## config.mk

```make
export PLATFORM = ihp-sg13g2
export DESIGN_NAME = restoring_div4_flat
export DESIGN_NICKNAME = d
export VERILOG_FILES = /design/src/rtl/restoring_div4_pkg.sv /design/src/rtl/restoring_div4_if.sv /design/src/rtl/restoring_div4_cla_sub4.sv /design/src/rtl/restoring_div4.sv /design/src/flat_wrapper.sv
export SDC_FILE = /design/constraint.sdc
export NUM_CORES = 1
export LEC_CHECK = 0
export BUFFER_PORTS_ARGS = -buffer_cell sg13g2_buf_4
export CORE_MARGIN = 17
export CORE_UTILIZATION = 30
export CTS_CLUSTER_SIZE = 5
export DETAILED_ROUTE_END_ITERATION = 12
export PLACE_DENSITY_LB_ADDON = 0.1
export REMOVE_ABC_BUFFERS = 1
export SETUP_SLACK_MARGIN = 0.2
export SLEW_MARGIN = 5
export SYNTH_ARGS = -nofsm -noshare
export SYNTH_HDL_FRONTEND = slang
export SYNTH_SLANG_ARGS = --single-unit
```

## constraint.sdc

```tcl
create_clock -name clk -period 2.1 [get_ports clk]
set_clock_uncertainty 0.05 [all_clocks]
set_input_delay 0 -clock clk [delete_from_list [all_inputs] [get_ports clk]]
set_output_delay 0 -clock clk [all_outputs]
set_load 0.01 [all_outputs]
```

## src/rtl/restoring_div4_pkg.sv

```systemverilog
// Shared constants and FSM encoding for the 4-bit restoring divider.
package restoring_div4_pkg;

    localparam int unsigned Width = 4;
    localparam logic [Width-1:0] DivZeroQuot = 4'hF;

    typedef enum logic [1:0] {
        StIdle = 2'd0,
        StRun  = 2'd1,
        StDone = 2'd2
    } state_e;

endpackage

```

## src/rtl/restoring_div4_if.sv

```systemverilog
// Request/result bundle between a divider client (master) and the divider (slave).
interface restoring_div4_if;
    import restoring_div4_pkg::*;

    logic             start;
    logic [Width-1:0] dividend;
    logic [Width-1:0] divisor;
    logic             busy;
    logic             done;
    logic [Width-1:0] quotient;
    logic [Width-1:0] remainder;
    logic             div_by_zero;

    modport master (
        output start, dividend, divisor,
        input  busy, done, quotient, remainder, div_by_zero
    );

    modport slave (
        input  start, dividend, divisor,
        output busy, done, quotient, remainder, div_by_zero
    );

endinterface

```

## src/rtl/restoring_div4_cla_sub4.sv

```systemverilog
// 4-bit carry-lookahead subtractor: a + ~b + 1, exposing the carry-out as the no-borrow flag.
module cla_sub4 (
    input  logic [3:0] a,
    input  logic [3:0] b,
    output logic [3:0] diff,
    output logic       c4
);

    logic [3:0] bn;
    logic [3:0] p;
    logic [3:0] g;
    logic [4:0] c;

    assign bn = ~b;
    assign p  = a ^ bn;
    assign g  = a & bn;

    assign c[0] = 1'b1;
    assign c[1] = g[0] | (p[0] & c[0]);
    assign c[2] = g[1] | (p[1] & g[0]) | (p[1] & p[0] & c[0]);
    assign c[3] = g[2] | (p[2] & g[1]) | (p[2] & p[1] & g[0]) | (p[2] & p[1] & p[0] & c[0]);
    assign c[4] = g[3] | (p[3] & g[2]) | (p[3] & p[2] & g[1]) | (p[3] & p[2] & p[1] & g[0])
                | (p[3] & p[2] & p[1] & p[0] & c[0]);

    assign diff = p ^ c[3:0];
    assign c4   = c[4];

endmodule

```

## src/rtl/restoring_div4.sv

```systemverilog
// Sequential 4-bit unsigned restoring divider: one quotient bit per cycle over four RUN cycles.
module restoring_div4
    import restoring_div4_pkg::*;
#(
    parameter int unsigned N = Width
) (
    input logic              clk,
    input logic              rst,
    restoring_div4_if.slave  div_bus
);

    state_e state_q, state_d;

    logic [N:0]   r_q, r_d;
    logic [N-1:0] q_q, q_d;
    logic [N-1:0] dvs_q, dvs_d;
    logic [1:0]   cnt_q, cnt_d;
    logic [N-1:0] quot_q, quot_d;
    logic [N-1:0] rem_q, rem_d;
    logic         dbz_q, dbz_d;

    logic [N:0]   r_sh;
    logic [N-1:0] q_sh;
    logic [N-1:0] diff;
    logic         c4;
    logic         ge;
    logic [N:0]   r_nx;
    logic [N-1:0] q_nx;
    logic         accept;
    logic         last_iter;

    // One step of {R,Q} << 1 followed by a trial subtraction of the divisor.
    assign r_sh = {r_q[N-1:0], q_q[N-1]};
    assign q_sh = {q_q[N-2:0], 1'b0};

    cla_sub4 u_sub (
        .a    (r_sh[N-1:0]),
        .b    (dvs_q),
        .diff (diff),
        .c4   (c4)
    );

    assign ge        = r_sh[N] | c4;
    assign r_nx      = ge ? {1'b0, diff} : r_sh;
    assign q_nx      = {q_sh[N-1:1], ge};
    assign accept    = (state_q == StIdle) && div_bus.start;
    assign last_iter = (state_q == StRun) && (cnt_q == 2'd3);

    always_ff @(posedge clk) begin
        if (rst) begin
            state_q <= StIdle;
        end else begin
            state_q <= state_d;
        end
    end

    always_comb begin
        state_d = state_q;
        unique case (state_q)
            StIdle: begin
                if (div_bus.start) begin
                    state_d = (div_bus.divisor == '0) ? StDone : StRun;
                end
            end
            StRun: begin
                if (cnt_q == 2'd3) begin
                    state_d = StDone;
                end
            end
            StDone:  state_d = StIdle;
            default: state_d = StIdle;
        endcase
    end

    always_comb begin
        div_bus.busy = (state_q == StRun);
        div_bus.done = (state_q == StDone);
    end

    always_comb begin
        r_d    = r_q;
        q_d    = q_q;
        dvs_d  = dvs_q;
        cnt_d  = cnt_q;
        quot_d = quot_q;
        rem_d  = rem_q;
        dbz_d  = dbz_q;
        if (accept) begin
            r_d   = '0;
            q_d   = div_bus.dividend;
            dvs_d = div_bus.divisor;
            cnt_d = 2'd0;
            if (div_bus.divisor == '0) begin
                quot_d = DivZeroQuot;
                rem_d  = div_bus.dividend;
                dbz_d  = 1'b1;
            end
        end else if (state_q == StRun) begin
            r_d   = r_nx;
            q_d   = q_nx;
            cnt_d = cnt_q + 2'd1;
            if (last_iter) begin
                quot_d = q_nx;
                rem_d  = r_nx[N-1:0];
                dbz_d  = 1'b0;
            end
        end
    end

    always_ff @(posedge clk) begin
        if (rst) begin
            r_q    <= '0;
            q_q    <= '0;
            dvs_q  <= '0;
            cnt_q  <= 2'd0;
            quot_q <= '0;
            rem_q  <= '0;
            dbz_q  <= 1'b0;
        end else begin
            r_q    <= r_d;
            q_q    <= q_d;
            dvs_q  <= dvs_d;
            cnt_q  <= cnt_d;
            quot_q <= quot_d;
            rem_q  <= rem_d;
            dbz_q  <= dbz_d;
        end
    end

    assign div_bus.quotient    = quot_q;
    assign div_bus.remainder   = rem_q;
    assign div_bus.div_by_zero = dbz_q;

endmodule

```

## src/flat_wrapper.sv

```systemverilog
// flat-port wrapper written by rule: the top's interface ports become plain ports
module restoring_div4_flat import restoring_div4_pkg::*;
#(
    parameter int unsigned N = Width
)
  (clk, rst, div_bus_start, div_bus_dividend, div_bus_divisor, div_bus_busy, div_bus_done, div_bus_quotient, div_bus_remainder, div_bus_div_by_zero);
  restoring_div4_if div_bus_i ();
  input logic clk;
  input logic rst;
  input wire logic [$bits(div_bus_i.start)-1:0] div_bus_start;
  input wire logic [$bits(div_bus_i.dividend)-1:0] div_bus_dividend;
  input wire logic [$bits(div_bus_i.divisor)-1:0] div_bus_divisor;
  output wire logic [$bits(div_bus_i.busy)-1:0] div_bus_busy;
  output wire logic [$bits(div_bus_i.done)-1:0] div_bus_done;
  output wire logic [$bits(div_bus_i.quotient)-1:0] div_bus_quotient;
  output wire logic [$bits(div_bus_i.remainder)-1:0] div_bus_remainder;
  output wire logic [$bits(div_bus_i.div_by_zero)-1:0] div_bus_div_by_zero;
  assign div_bus_i.start = div_bus_start;
  assign div_bus_i.dividend = div_bus_dividend;
  assign div_bus_i.divisor = div_bus_divisor;
  assign div_bus_busy = div_bus_i.busy;
  assign div_bus_done = div_bus_i.done;
  assign div_bus_quotient = div_bus_i.quotient;
  assign div_bus_remainder = div_bus_i.remainder;
  assign div_bus_div_by_zero = div_bus_i.div_by_zero;
  restoring_div4 #(.N(N)) u_core (.clk(clk), .rst(rst), .div_bus(div_bus_i));
endmodule
```

### Word level (Yosys, flattened, before mapping)

Cells that the tools add are included.

| storage, ports and cells | value |
|---|---|
| word-level logic and storage cells | 70 |
| bits of input ports | 11 |
| register bits | 25 |
| output and inout port bits | 11 |

| operators by class | value |
|---|---|
| equality and inequality tests | 6 |
| add/subtract/negate cells | 1 |
| mux-type cells | 19 |
| reductions and logical operators | 9 |
| bitwise logic cells | 27 |

Operators by type and width:

| operator | number |
|---|---|
| $mux W4 | 11 |
| $and A1 B1 Y1 | 12 |
| $or A1 B1 Y1 | 11 |
| $xor A4 B4 Y4 | 2 |
| $mux W2 | 3 |
| $and A4 B4 Y4 | 1 |
| $eq A2 B2 Y1 const B | 2 |
| $logic_not A4 Y1 | 1 |
| $mux W1 | 4 |
| $ne A2 B2 Y1 const B | 2 |
| $not A4 Y4 | 1 |
| $pmux W2 S2 | 1 |
| $reduce_bool A2 Y1 | 2 |
| $reduce_and A3 Y1 | 1 |
| $add A2 B1 Y2 const B | 1 |
| $eq A2 B1 Y1 const B | 1 |
| $logic_and A1 B1 Y1 | 2 |
| $logic_not A2 Y1 | 1 |
| $ne A2 B1 Y1 const B | 1 |
| $reduce_and A2 Y1 | 1 |
| $reduce_or A2 Y1 | 1 |

### Longest topological paths before layout

Gate-level depths: netlist (run 1).

| logic depth | value |
|---|---|
| depth in word-level cells | 12 |
| depth in mapped cells | 7 |
| depth with buffers taken out | 7 |

### Modules after synthesis

Synthesis (run 1) repeated with hierarchy kept, for this count alone.

| unflattened totals | value |
|---|---|
| cells, all modules | 146 |
| area total of the unflattened synthesis | 2398.6 um^2 |

Modules (own cells, without submodules):

| module | sequential area each (um^2) | times used | cells each | area each (um^2) |
|---|---|---|---|---|
| restoring_div4 | 1224.7 | 1 | 123 | 2148.2 |
| cla_sub4 | 0.0 | 1 | 23 | 250.3 |

### Worst setup path after synthesis (run 1)

Ideal clock, no wire load.

| path | value |
|---|---|
| kind | register to register |
| start | reg u_core.r_q[0] |
| end | reg u_core.r_q[3] |
| cell stages (with the launch flop) | 7 |
| data required time | 1.927 ns |
| setup slack | 0.950 ns |
| setup time | 0.123 ns |
| period minus slack after synthesis | 1.150 ns |
| data arrival time | 0.977 ns |
| buffers on the path | 0 |
| cells stage by stage | dfrbpq_1 inv_16 o21ai_1 a21oi_2 xnor2_1 mux2_1 a21oi_2 |

| between the ends | value |
|---|---|
| word-level cells in the longest chain between the ends | 7 |
| elaborated cells on any way between the ends | 19 |
| classes of those cells | mux: 1; bitwise: 18 |

Ends and longest elaborated chain:

| element | line | RTL |
|---|---|---|
| start: declaration | restoring_div4.sv:14 | `logic [N:0] r_q, r_d;` |
| start signal: assignment | restoring_div4.sv:120 | `r_q <= r_d;` |
| $and A4 B4 Y4 or $xor A4 B4 Y4 (tied branches) | restoring_div4_cla_sub4.sv:16, restoring_div4_cla_sub4.sv:15 |  |
| $and A1 B1 Y1 (on tied branches) | restoring_div4_cla_sub4.sv:21, restoring_div4_cla_sub4.sv:22, restoring_div4_cla_sub4.sv:23 |  |
| $or A1 B1 Y1, or another cell as far along | restoring_div4_cla_sub4.sv:21 | `assign c[3] = g[2] \| (p[2] & g[1]) \| (p[2] & p[1] & g[0]) \| (p[2] & p[1] & p[0] & c[0]);` |
| $or A1 B1 Y1 (on tied branches) | restoring_div4_cla_sub4.sv:21, restoring_div4_cla_sub4.sv:22 |  |
| $or A1 B1 Y1 (on tied branches) | restoring_div4_cla_sub4.sv:21, restoring_div4_cla_sub4.sv:23 |  |
| $xor A4 B4 Y4 or $or A1 B1 Y1 (tied branches) | restoring_div4_cla_sub4.sv:25, restoring_div4.sv:43 |  |
| $mux W4 (*) | restoring_div4.sv:44 | `assign r_nx = ge ? {1'b0, diff} : r_sh;` |

Every way passes the cells marked *; elsewhere a longest branch is shown, timed or not.
A chain may end at the register's enable or synchronous reset.

### Worst setup path after layout (run 1)

| path | value |
|---|---|
| start | reg u_core.r_q[0] |
| end | reg u_core.rem_q[2] (netlist: u_core.div_bus.remainder[2]) |

| between the ends | value |
|---|---|
| word-level cells in the longest chain between the ends | 10 |
| elaborated cells on any way between the ends | 19 |
| classes of those cells | mux: 4; bitwise: 15 |

Ends and longest elaborated chain:

| element | line | RTL |
|---|---|---|
| $and A4 B4 Y4 or $xor A4 B4 Y4 (tied branches) | restoring_div4_cla_sub4.sv:16, restoring_div4_cla_sub4.sv:15 |  |
| $and A1 B1 Y1 (on tied branches) | restoring_div4_cla_sub4.sv:22, restoring_div4_cla_sub4.sv:23 |  |
| $or A1 B1 Y1 or $and A1 B1 Y1 (tied branches) | restoring_div4_cla_sub4.sv:22 | `assign c[4] = g[3] \| (p[3] & g[2]) \| (p[3] & p[2] & g[1]) \| (p[3] & p[2] & p[1] & g[0])` |
| $or A1 B1 Y1 | restoring_div4_cla_sub4.sv:22 |  |
| $or A1 B1 Y1 | restoring_div4_cla_sub4.sv:23 | `\| (p[3] & p[2] & p[1] & p[0] & c[0]);` |
| $or A1 B1 Y1 | restoring_div4.sv:43 | `assign ge = r_sh[N] \| c4;` |
| $mux W4 (*) | restoring_div4.sv:44 |  |
| $mux W4 (*) | restoring_div4.sv:102 | `if (last_iter) begin` |
| $mux W4 (*) | restoring_div4.sv:98 | `end else if (state_q == StRun) begin` |
| $mux W4 (*) | restoring_div4.sv:88 | `if (accept) begin` |
| end signal: assignment | restoring_div4.sv:125 | `rem_q <= rem_d;` |
| end: declaration | restoring_div4.sv:19 | `logic [N-1:0] rem_q, rem_d;` |

Every way passes the cells marked *; elsewhere a longest branch is shown, timed or not. The select of a mux whose other input is x is not followed.

==> flow_summary.json, run 1 <==
{
  "diodes": 0,
  "clock_path_buffers": 2,
  "route.metal3.wl_mm": 2.47,
  "fin_crit_sh_pct": 62.7,
  "fin_ws_ps": 783,
  "synth_common_cells": "dfrbpq_1, nand2_1, nor2_1",
  "power_density_nw_per_um2": 304,
  "yosys.area.top_type": "dfrbpq_1",
  "drt_iter0_drc": 70,
  "utilization_pct": 41.1,
  "hold_class": "input port to register",
  "routedWlPerCell_um": 23.1,
  "vias": 1314,
  "grt_max_degree": 9,
  "max_clock_freq_ghz": 0.759,
  "syn_area_per_cell_um2": 15.0,
  "synthesis.instances": 171,
  "layout_min_cycle_time_ps": 1320,
  "cts.sinks": 25,
  "fin_area_um2": 3270,
  "initial_core_util_pct": 32.1,
  "status": "finished clean",
  "cp_num_buf_inv": 1,
  "synthToLayoutAreaGrowth_pct": 27.8,
  "synth_top_flop_cell": "dfrbpq_1",
  "power_leakage_nw": 309,
  "endpoint_kind": "register",
  "cts_setup_buffers": 0,
  "crit_chain": "inv_16, o21ai_1, a21o_1, a21o_1, a21oi_2, o21ai_1",
  "setup_viol": 0,
  "yosysWarningCount": 1,
  "antenna_found_initial": 0,
  "p_int_mw": 0.807,
  "crit_required_ps": 2120,
  "tightest_slew_ps": 442,
  "slew-limit-headroom_pct": 82.4,
  "maxCapViolCount": 0,
  "n_tap_cell": 0,
  "slowest_delay_ps": 350,
  "cpMaxStageDelayCell": "dfrbpq_1",
  "io_pins": 22,
  "drive_above_1_share_pct": 14.2,
  "crit_fanout": 5,
  "hold_buffers": 9,
  "cts_tree": "built",
  "place_congestion": 0.484,
  "pre_cts_ws_ps": 791,
  "clockPowerShare_pct": 21.0,
  "timing_worst_setup_path_type": "register to register",
  "syn_area_um2": 2560,
  "dr_wl_metal4_um": 46,
  "cp.depth": 6,
  "swShare_pct": 19.0,
  "fin_nets": 243,
  "num_rows": 23,
  "critical_path.top_delay_family": "compound AO/OA/AOI/OAI gates",
  "r2r_cells": 6,
  "die_h_um": 126,
  "clk_pin_slew_worst_paths_ps": 50,
  "synth.top_cell.area_share_pct": 47.8,
  "ys_types": 29,
  "maxSlewViolCount": 0,
  "dieArea_um2": 16000,
  "drc_errors": 0,
  "irDropWorstVdd_uv": 1220,
  "dpl_cell_area_um2": 3040,
  "cts_made_buffers": 5,
  "cts-htree-levels": 2,
  "ant_nets": 0,
  "p_sw_mw": 0.189,
  "overflow": 0,
  "root_buffer": "buf_4",
  "dpl.hpwl_mm": 4.29,
  "grt_pass1_wl_mm": 8.86,
  "cp.arrival_ps": 1330,
  "die_w_um": 126,
  "p_total_mw": 0.997,
  "hold_viol": 0,
  "power_frac_seq_pct": 67.8,
  "grt_use_total_pct": 5.05,
  "clkLatencyLatePin_ps": 200,
  "dr.pass1.iters": 4,
  "cp-start-kind": "register",
  "highest_layer": "Metal4",
  "core_area_um2": 7970,
  "via_per_inst": 5.64,
  "ys_seq_area_share_pct": 47.8,
  "rsz0062_at_grt": "no",
  "io_buffers": 21,
  "drv_fanout": 0,
  "grt_pass1_vias": 1410,
  "fin_setup_tns_ps": 0,
  "ys_ff_latch": 25,
  "min_path_cells": 4,
  "synthTopCellsByArea": "dfrbpq_1, a21oi_1, nand2_1, nor2_1, a22oi_1",
  "wirelength_mm": 5.38,
  "p_comb_share_pct": 11.3,
  "wl_metal2_mm": 2.87,
  "r2r_slack_ps": 780,
  "cts-resized-gates": 0
}
worst paths after layout:
path / from / end
max reg2reg: u_core.r_q[0] / u_core.div_bus.remainder[2]
max: u_core.r_q[0] / u_core.div_bus.remainder[2]
min reg2reg: u_core.state_q[1] / u_core.state_q[1]
min: rst / u_core.r_q[2]
registers in the layout (all words and copies together), names as in the netlist:
register,flops
u_core.div_bus.quotient,4
u_core.div_bus.remainder,4
u_core.dvs_q,4
u_core.q_q,4
u_core.r_q,4
u_core.cnt_q,2
u_core.state_q,2
u_core.div_bus.div_by_zero,1
cell families after synthesis:
kind of cell    Yosys count  share of synthesized area (%)
other cells               1                          0.283
simple gates             80                           25.9
xor+xnor                  4                           2.27
buf+inv                  12                           4.18
flops                    25                           47.8
mux                       1                          0.708
compound gates           48                           18.8
area by class of cell:
type                            count  area, µm²
Clock buffer                        5       72.6
Sequential cell                    25       1220
Multi-Input combinational cell    133       1220
Fill cell                         506       4700
Tie cell                           25        181
Timing Repair Buffer               35        488
Inverter                            7       68.9
Clock inverter                      3       16.3
placed cells by master, fill, tap and decap left out:
cell type and count:
and3_1 2, o21ai_1 11, a21oi_1 21, inv_1 8, nor2b_1 6, a21oi_2 3
nand2b_1 5, or2_1 1, mux2_1 1, nand3_1 4, and2_1 3, xnor2_1 3
dfrbpq_1 25, xor2_1 1, tiehi 25, dlygate4sd3_1 9, nor2_1 22, nor2b_2 1
a22oi_1 10, buf_4 26, a221oi_1 1, nor3_1 8, inv_2 1, nor4_1 1
nand2b_2 1, inv_16 1, or4_1 1, buf_1 5, a21o_1 2, nand2_1 25
through the flow:
stage                     instances  hold slack [ps]
after global routing            233             34.0
after floorplan                 190             2.72
after CTS                       233             12.6
after detailed placement        216              133
final                           233             16.3
after global placement          216              127
worst register-to-register path, stage delays in order, from the launching register on:
cell,delay [ps]
dfrbpq_1,350
inv_16,60
o21ai_1,210
a21o_1,190
a21o_1,120
a21oi_2,80
o21ai_1,130
per-layer routing:
| metal | global-route usage (%) | vias up |
|---|---|---|
| Metal5 | 0 | - |
| Metal4 | 0 | 0 |
| Metal3 | 8.36 | 11 |
| Metal2 | 12.3 | 596 |
| Metal1 | - | 707 |
power by group through the flow:
stage	sequential, mW	combinational [mW]	clock, mW
4_1_cts	0.675	0.112	0.217
5_1_grt	0.676	0.125	0.238
3_3_place_gp	0.685	0.0986	0
3_5_place_dp	0.685	0.100	0
2_1_floorplan	0.682	0.0610	0
6_report	0.675	0.112	0.209
No activity file was read; power rests on OpenSTA's default activity.
==> run 2, diff against run 1 <==
--- a/config.mk
+++ b/config.mk
@@ -5,6 +5,7 @@
 export SDC_FILE = /design/constraint.sdc
 export NUM_CORES = 1
 export LEC_CHECK = 0
+export ABC_AREA = 1
 export BUFFER_PORTS_ARGS = -buffer_cell sg13g2_buf_4
 export CORE_MARGIN = 17
 export CORE_UTILIZATION = 30
==> constraint.sdc (replaced) <==
create_clock -name clk -period 1.2 [get_ports clk]
set_clock_uncertainty 0.05 [all_clocks]
set_input_delay 0 -clock clk [delete_from_list [all_inputs] [get_ports clk]]
set_output_delay 0 -clock clk [all_outputs]
set_load 0.01 [all_outputs]
==> run 2 against run 1 <==
Flip-flop and latch count is the same. Synthesized cell count shrank 13%. Final cell count grew 0.86%. Global-route usage shrank 0.39 points. Sequential power grew 78%. Non-clock buffer count grew 23. Largest power group unchanged.
==> flow_summary.json, run 2 <==
{
  "cts.sinks": 25,
  "hold_class": "input port to register",
  "io_buffers": 21,
  "clkLatencyLatePin_ps": 200,
  "grt_use_total_pct": 4.66,
  "io_pins": 22,
  "endpoint_kind": "register",
  "status": "finished clean",
  "slew-limit-headroom_pct": 92.4,
  "synthesis.instances": 148,
  "synth_xor_area_share_pct": 3.74,
  "ant_nets": 0,
  "cts-htree-levels": 2,
  "die_w_um": 122,
  "core_area_um2": 7300,
  "layout_min_cycle_time_ps": 1060,
  "synthTopCellsByArea": "dfrbpq_1, a21oi_1, o21ai_1, nor2_1, nand2_2",
  "final_common_cell": "buf_1",
  "synth_comb_area_leader": "simple AND/OR/NAND/NOR gates",
  "die_h_um": 122,
  "p_sw_mw": 0.390,
  "max_clock_freq_ghz": 0.941,
  "dp_cells": 198,
  "power_leakage_nw": 267,
  "clock_path_buffers": 2,
  "syn_area_um2": 2330,
  "pre_cts_ws_ps": 36.5,
  "dieArea_um2": 14900,
  "overflow": 0,
  "holdWs_ps": 19.1,
  "syn_area_per_cell_um2": 15.8,
  "drt_iter0_drc": 73,
  "ys_ff_latch": 25,
  "fin_setup_tns_ps": 0,
  "yosys.area_share.simple_pct": 22.0,
  "grt_pass1_vias": 1238,
  "grt_pass1_wl_mm": 7.50,
  "synth_compound_area_share_pct": 15.9,
  "swShare_pct": 20.9,
  "dpl.hpwl_mm": 3.52,
  "synth_mux_area_share_pct": 0,
  "rsz0062_at_grt": "yes",
  "yosys.area.top_type": "dfrbpq_1",
  "ys_types": 25,
  "drv_fanout": 0,
  "fin_area_um2": 3290,
  "place_congestion": 0.513,
  "power_frac_seq_pct": 64.2,
  "routedWlPerCell_um": 20.3,
  "num_rows": 22,
  "dr.pass1.iters": 4,
  "timing_worst_setup_path_type": "register to register",
  "irDropWorstVdd_uv": 7410,
  "final_cell_mix": "buf_1, buf_4, tiehi",
  "diodes": 0,
  "synth_common_cells": "dfrbpq_1, a21oi_1, o21ai_1",
  "yosysWarningCount": 1,
  "final-instance-count-excl-fill": 235,
  "synth.most_common_cell": "dfrbpq_1",
  "p_comb_share_pct": 16.8,
  "antenna_found_initial": 0,
  "n_tap_cell": 0,
  "root_buffer": "buf_4",
  "initial_core_util_pct": 31.9,
  "synthToLayoutAreaGrowth_pct": 41.2,
  "cp-start-kind": "register",
  "power_density_nw_per_um2": 568,
  "cp.arrival_ps": 1090,
  "hold_viol": 0,
  "p_int_mw": 1.48,
  "vias": 1201,
  "synth_top_flop_cell": "dfrbpq_1",
  "setup_viol": 0,
  "clockPowerShare_pct": 19.0,
  "wirelength_mm": 4.76,
  "utilization_pct": 45.1,
  "crit_fanout": 6,
  "p_total_mw": 1.87,
  "synth.top_cell.area_share_pct": 52.5,
  "fin_nets": 245,
  "cts_tree": "built",
  "maxSlewViolCount": 0,
  "drive_above_1_share_pct": 27.7,
  "cts_made_buffers": 5,
  "ys_seq_area_share_pct": 52.5,
  "maxCapViolCount": 0,
  "via_per_inst": 5.11,
  "fin_ws_ps": 137,
  "dpl_cell_area_um2": 2850,
  "clk_pin_slew_worst_paths_ps": 50,
  "tightest_slew_ps": 191,
  "crit_required_ps": 1230,
  "grt_max_degree": 9,
  "drc_errors": 0,
  "fin_crit_sh_pct": 88.6
}
run 2: cell count changes in the layout (fill, tap and decap cells not counted), moves of 5 or more:
cell     previous run  this run
a22oi_1            10         0
nor3_1              8         2
nand2_2             0         9
nor2_2              0         8
nor2_1             22         8
o21ai_1            11        16
nand2_1            25         8
inv_1               8        13
buf_1               5        28
run 2: layout make-up:
class | instances | area (µm²)
inverter | 17 | 123
fill | 461 | 4010
sequential | 25 | 1230
multi-input combinational | 102 | 1020
tie | 25 | 181
clock buffer | 5 | 72.6
clock inverter | 3 | 16.3
timing repair buffer | 58 | 646
run 2: critical path, cell delays in order, from the launching register on:
cell      delay [ps]
dfrbpq_2         210
inv_4             30
nor2_2            60
o21ai_1          100
nand2_1           60
nand2_2           60
nand2_2           70
nand2_2          110
nand2_2           50
nand3_1           80
a21oi_1           80
run 2: routing by layer:
layer | wire length (µm) | share of wire, % | GRT usage [%] | vias up
Metal3 | 2050 | 43 | 7.34 | 19
Metal5 | 0 | 0 | 0 | -
Metal1 | - | - | - | 663
Metal2 | 2580 | 54 | 11.6 | 519
Metal4 | 131 | 2.7 | 0.224 | 0
run 2: final timing paths:
path	endpoint	startpoint	depth (start not counted)	slack (ps)
worst min register to register	u_core.dvs_q[1]	u_core.dvs_q[1]	2	250
worst max-delay path	u_core.div_bus.remainder[2]	u_core.dvs_q[0]	10	140
worst min-delay path	u_core.q_q[2]	div_bus_dividend[2]	4	20
worst max register to register	u_core.div_bus.remainder[2]	u_core.dvs_q[0]	10	140
run 2: repair_timing:
action                                 4_1_cts  5_1_grt
pin swaps                                    7       10
endpoints found under the hold margin        8        0
hold buffers                                 5        0
setup buffers                               21        3
setup endpoints to repair                   13       23
gates resized for setup                     10       15
run 2: logic make-up (layout without fill, tap and decap cells):
logic type | count (synthesis) | in the layout
flops | 25 | 25
compound gates | 39 | 39
xor+xnor | 6 | 6
buf+inv | 20 | 83
simple gates | 57 | 57
other cells | 1 | 25
run 2: power by group through the flow:
stage                     registers, mW  clock network, mW  logic, mW
after floorplan                    1.21                  0      0.166
after global placement             1.21                  0      0.247
after detailed placement           1.21                  0      0.244
after CTS                          1.20              0.365      0.293
after global routing               1.20              0.389      0.349
final                              1.20              0.355      0.314
==> run 3, diff against run 2 <==
--- a/config.mk
+++ b/config.mk
@@ -13,7 +13,7 @@
 export DETAILED_ROUTE_END_ITERATION = 12
 export PLACE_DENSITY_LB_ADDON = 0.1
 export REMOVE_ABC_BUFFERS = 1
-export SETUP_SLACK_MARGIN = 0.2
+export SETUP_SLACK_MARGIN = 0.4
 export SLEW_MARGIN = 5
 export SYNTH_ARGS = -nofsm -noshare
 export SYNTH_HDL_FRONTEND = slang
==> run 3 against run 2 <==
The flow now finishes with violations (hold timing). Global-route usage grew 0.20 points. Wire length grew 5.1%. Combinational power grew 18%. Sequential share of layout area shrank 2.4 points. Maximum frequency shrank 0.77%. Flip-flop and latch count is the same. Setup slack lost 8.3 ps. Clock power is essentially flat. Total power grew 3.2%. Critical path depth is the same. Final cell count grew 3.0%. Critical path type unchanged.
==> flow_summary.json, run 3 (synthesis results as in run 2) <==
{
  "status": "complete, but fails checks",
  "failed_checks": "hold timing",
  "clock_path_buffers": 2,
  "holdWs_ps": -96.5,
  "r2r_cells": 10,
  "cpMaxStageDelayCell": "dfrbpq_2",
  "drt_iter0_drc": 100,
  "die_w_um": 122,
  "place_congestion": 0.513,
  "clockPowerShare_pct": 18.5,
  "maxSlewViolCount": 0,
  "drc_errors": 0,
  "maxCapViolCount": 0,
  "power_leakage_nw": 258,
  "grt_use_total_pct": 4.86,
  "cp-start-kind": "register",
  "dieArea_um2": 14900,
  "drive_above_1_share_pct": 34.3,
  "via_per_inst": 5.07,
  "max_clock_freq_ghz": 0.934,
  "root_buffer": "buf_4",
  "cts_tree": "built",
  "drv_fanout": 0,
  "grt_max_degree": 9,
  "io_buffers": 21,
  "p_total_mw": 1.93,
  "n_tap_cell": 0,
  "irDropWorstVdd_uv": 7420,
  "wirelength_mm": 5.01,
  "crit_required_ps": 1220,
  "hold_viol": 5,
  "num_rows": 22,
  "fillers": 447,
  "hold_class": "input port to register",
  "fin_nets": 252,
  "seq_area_um2": 1230,
  "die_h_um": 122,
  "crit_chain": "inv_4, nor2_2, o21ai_1, nand2_1, nand2_2, nand2_2, nand2_2, nand2_2, nand3_1, a21oi_1",
  "timing_worst_setup_path_type": "register to register",
  "dpl.hpwl_mm": 3.52,
  "hold_buffers": 4,
  "fin_ws_ps": 129,
  "grt_pass1_wl_mm": 7.86,
  "multi_input_area_um2": 1050,
  "routedWlPerCell_um": 20.7,
  "diodes": 0,
  "fin_crit_sh_pct": 89.2,
  "final_common_cell": "buf_4",
  "slowest_delay_ps": 210,
  "wl_metal2_mm": 2.79,
  "power_frac_seq_pct": 62.3,
  "slew-limit-headroom_pct": 92.3,
  "crit_fanout": 6,
  "p_sw_mw": 0.406,
  "tightest_slew_ps": 194,
  "cp.arrival_ps": 1100,
  "p_comb_share_pct": 19.2,
  "layout_min_cycle_time_ps": 1070,
  "initial_core_util_pct": 31.9,
  "final_cell_mix": "buf_4, buf_1, tiehi",
  "cp.depth": 10,
  "vias": 1226,
  "rsz0062_at_grt": "yes",
  "min_path_cells": 2,
  "crit_top_cell": "nand2_2",
  "swShare_pct": 21.0,
  "p_int_mw": 1.52,
  "cts.sinks": 25,
  "ant_nets": 0,
  "clk_pin_slew_worst_paths_ps": 50,
  "cts_made_buffers": 5,
  "antenna_found_initial": 0,
  "pre_cts_ws_ps": 36.5,
  "synthToLayoutAreaGrowth_pct": 51.0,
  "cts-htree-levels": 2,
  "io_pins": 22,
  "clkLatencyLatePin_ps": 200,
  "core_area_um2": 7300,
  "endpoint_kind": "register",
  "setup_viol": 0,
  "fin_setup_tns_ps": 0,
  "cp_num_buf_inv": 1,
  "dr_wl_metal4_um": 126,
  "critical_path.top_delay_family": "simple AND/OR/NAND/NOR gates",
  "grt_pass1_vias": 1267,
  "route.metal3.wl_mm": 2.09,
  "power_density_nw_per_um2": 548,
  "dr.pass1.iters": 4,
  "overflow": 0
}
==> run 3: changes by cell type in the layout (fill, tap and decap cells not counted), sizes merged <==
cell	before	now
buf	58	66
dlygate4sd3	5	4
==> run 3: final timing paths <==
check	from	end	slack, ps
min	rst	u_core.div_bus.div_by_zero	-100
max	u_core.dvs_q[0]	u_core.div_bus.remainder[2]	130
max reg2reg	u_core.dvs_q[0]	u_core.div_bus.remainder[2]	130
min reg2reg	u_core.q_q[0]	u_core.div_bus.quotient[1]	250
==> run 3: routing by layer <==
| layer | vias up | part of all wire, % | GRT usage (%) |
|---|---|---|---|
| Metal2 | 530 | 56 | 12.3 |
| Metal1 | 675 | - | - |
| Metal3 | 21 | 42 | 7.51 |
| Metal5 | - | 0 | 0 |
| Metal4 | 0 | 2.5 | 0.192 |
==> run 3: what timing repair did <==
item / CTS / global route
pin swaps: 13 / 14
endpoints found under the setup margin: 25 / 27
resized for setup: 40 / 12
hold endpoints to repair: 9 / 4
setup buffers: 27 / 5
==> run 3: power groups by stage <==
stage | registers [mW] | clock network [mW] | logic [mW]
detailed placement | 1.21 | 0 | 0.244
global route | 1.20 | 0.389 | 0.407
finish | 1.20 | 0.357 | 0.371
global placement | 1.21 | 0 | 0.247
floorplan | 1.21 | 0 | 0.166
CTS | 1.20 | 0.365 | 0.332
==> run 3: metrics by stage <==
step | util [%] | area, µm² | cells | hold slack [ps]
finish | 48.2 | 3520 | 242 | -96.5
global route | 48.2 | 3520 | 242 | -104
CTS | 46.4 | 3390 | 237 | -104
detailed placement | 39.0 | 2850 | 198 | 103
global placement | 39.0 | 2850 | 198 | 102
floorplan | - | 2480 | 169 | 2.72
==> run 3: final cells by class <==
| type | count | share of cell area, % |
|---|---|---|
| tie cells | 25 | 5.15 |
| flip-flops and latches | 25 | 34.9 |
| multi-input cells | 102 | 29.8 |
| inverters | 17 | 3.71 |
| clock buffers | 5 | 2.06 |
| clock inverters | 3 | 0.464 |
| repair buffers | 65 | 23.9 |
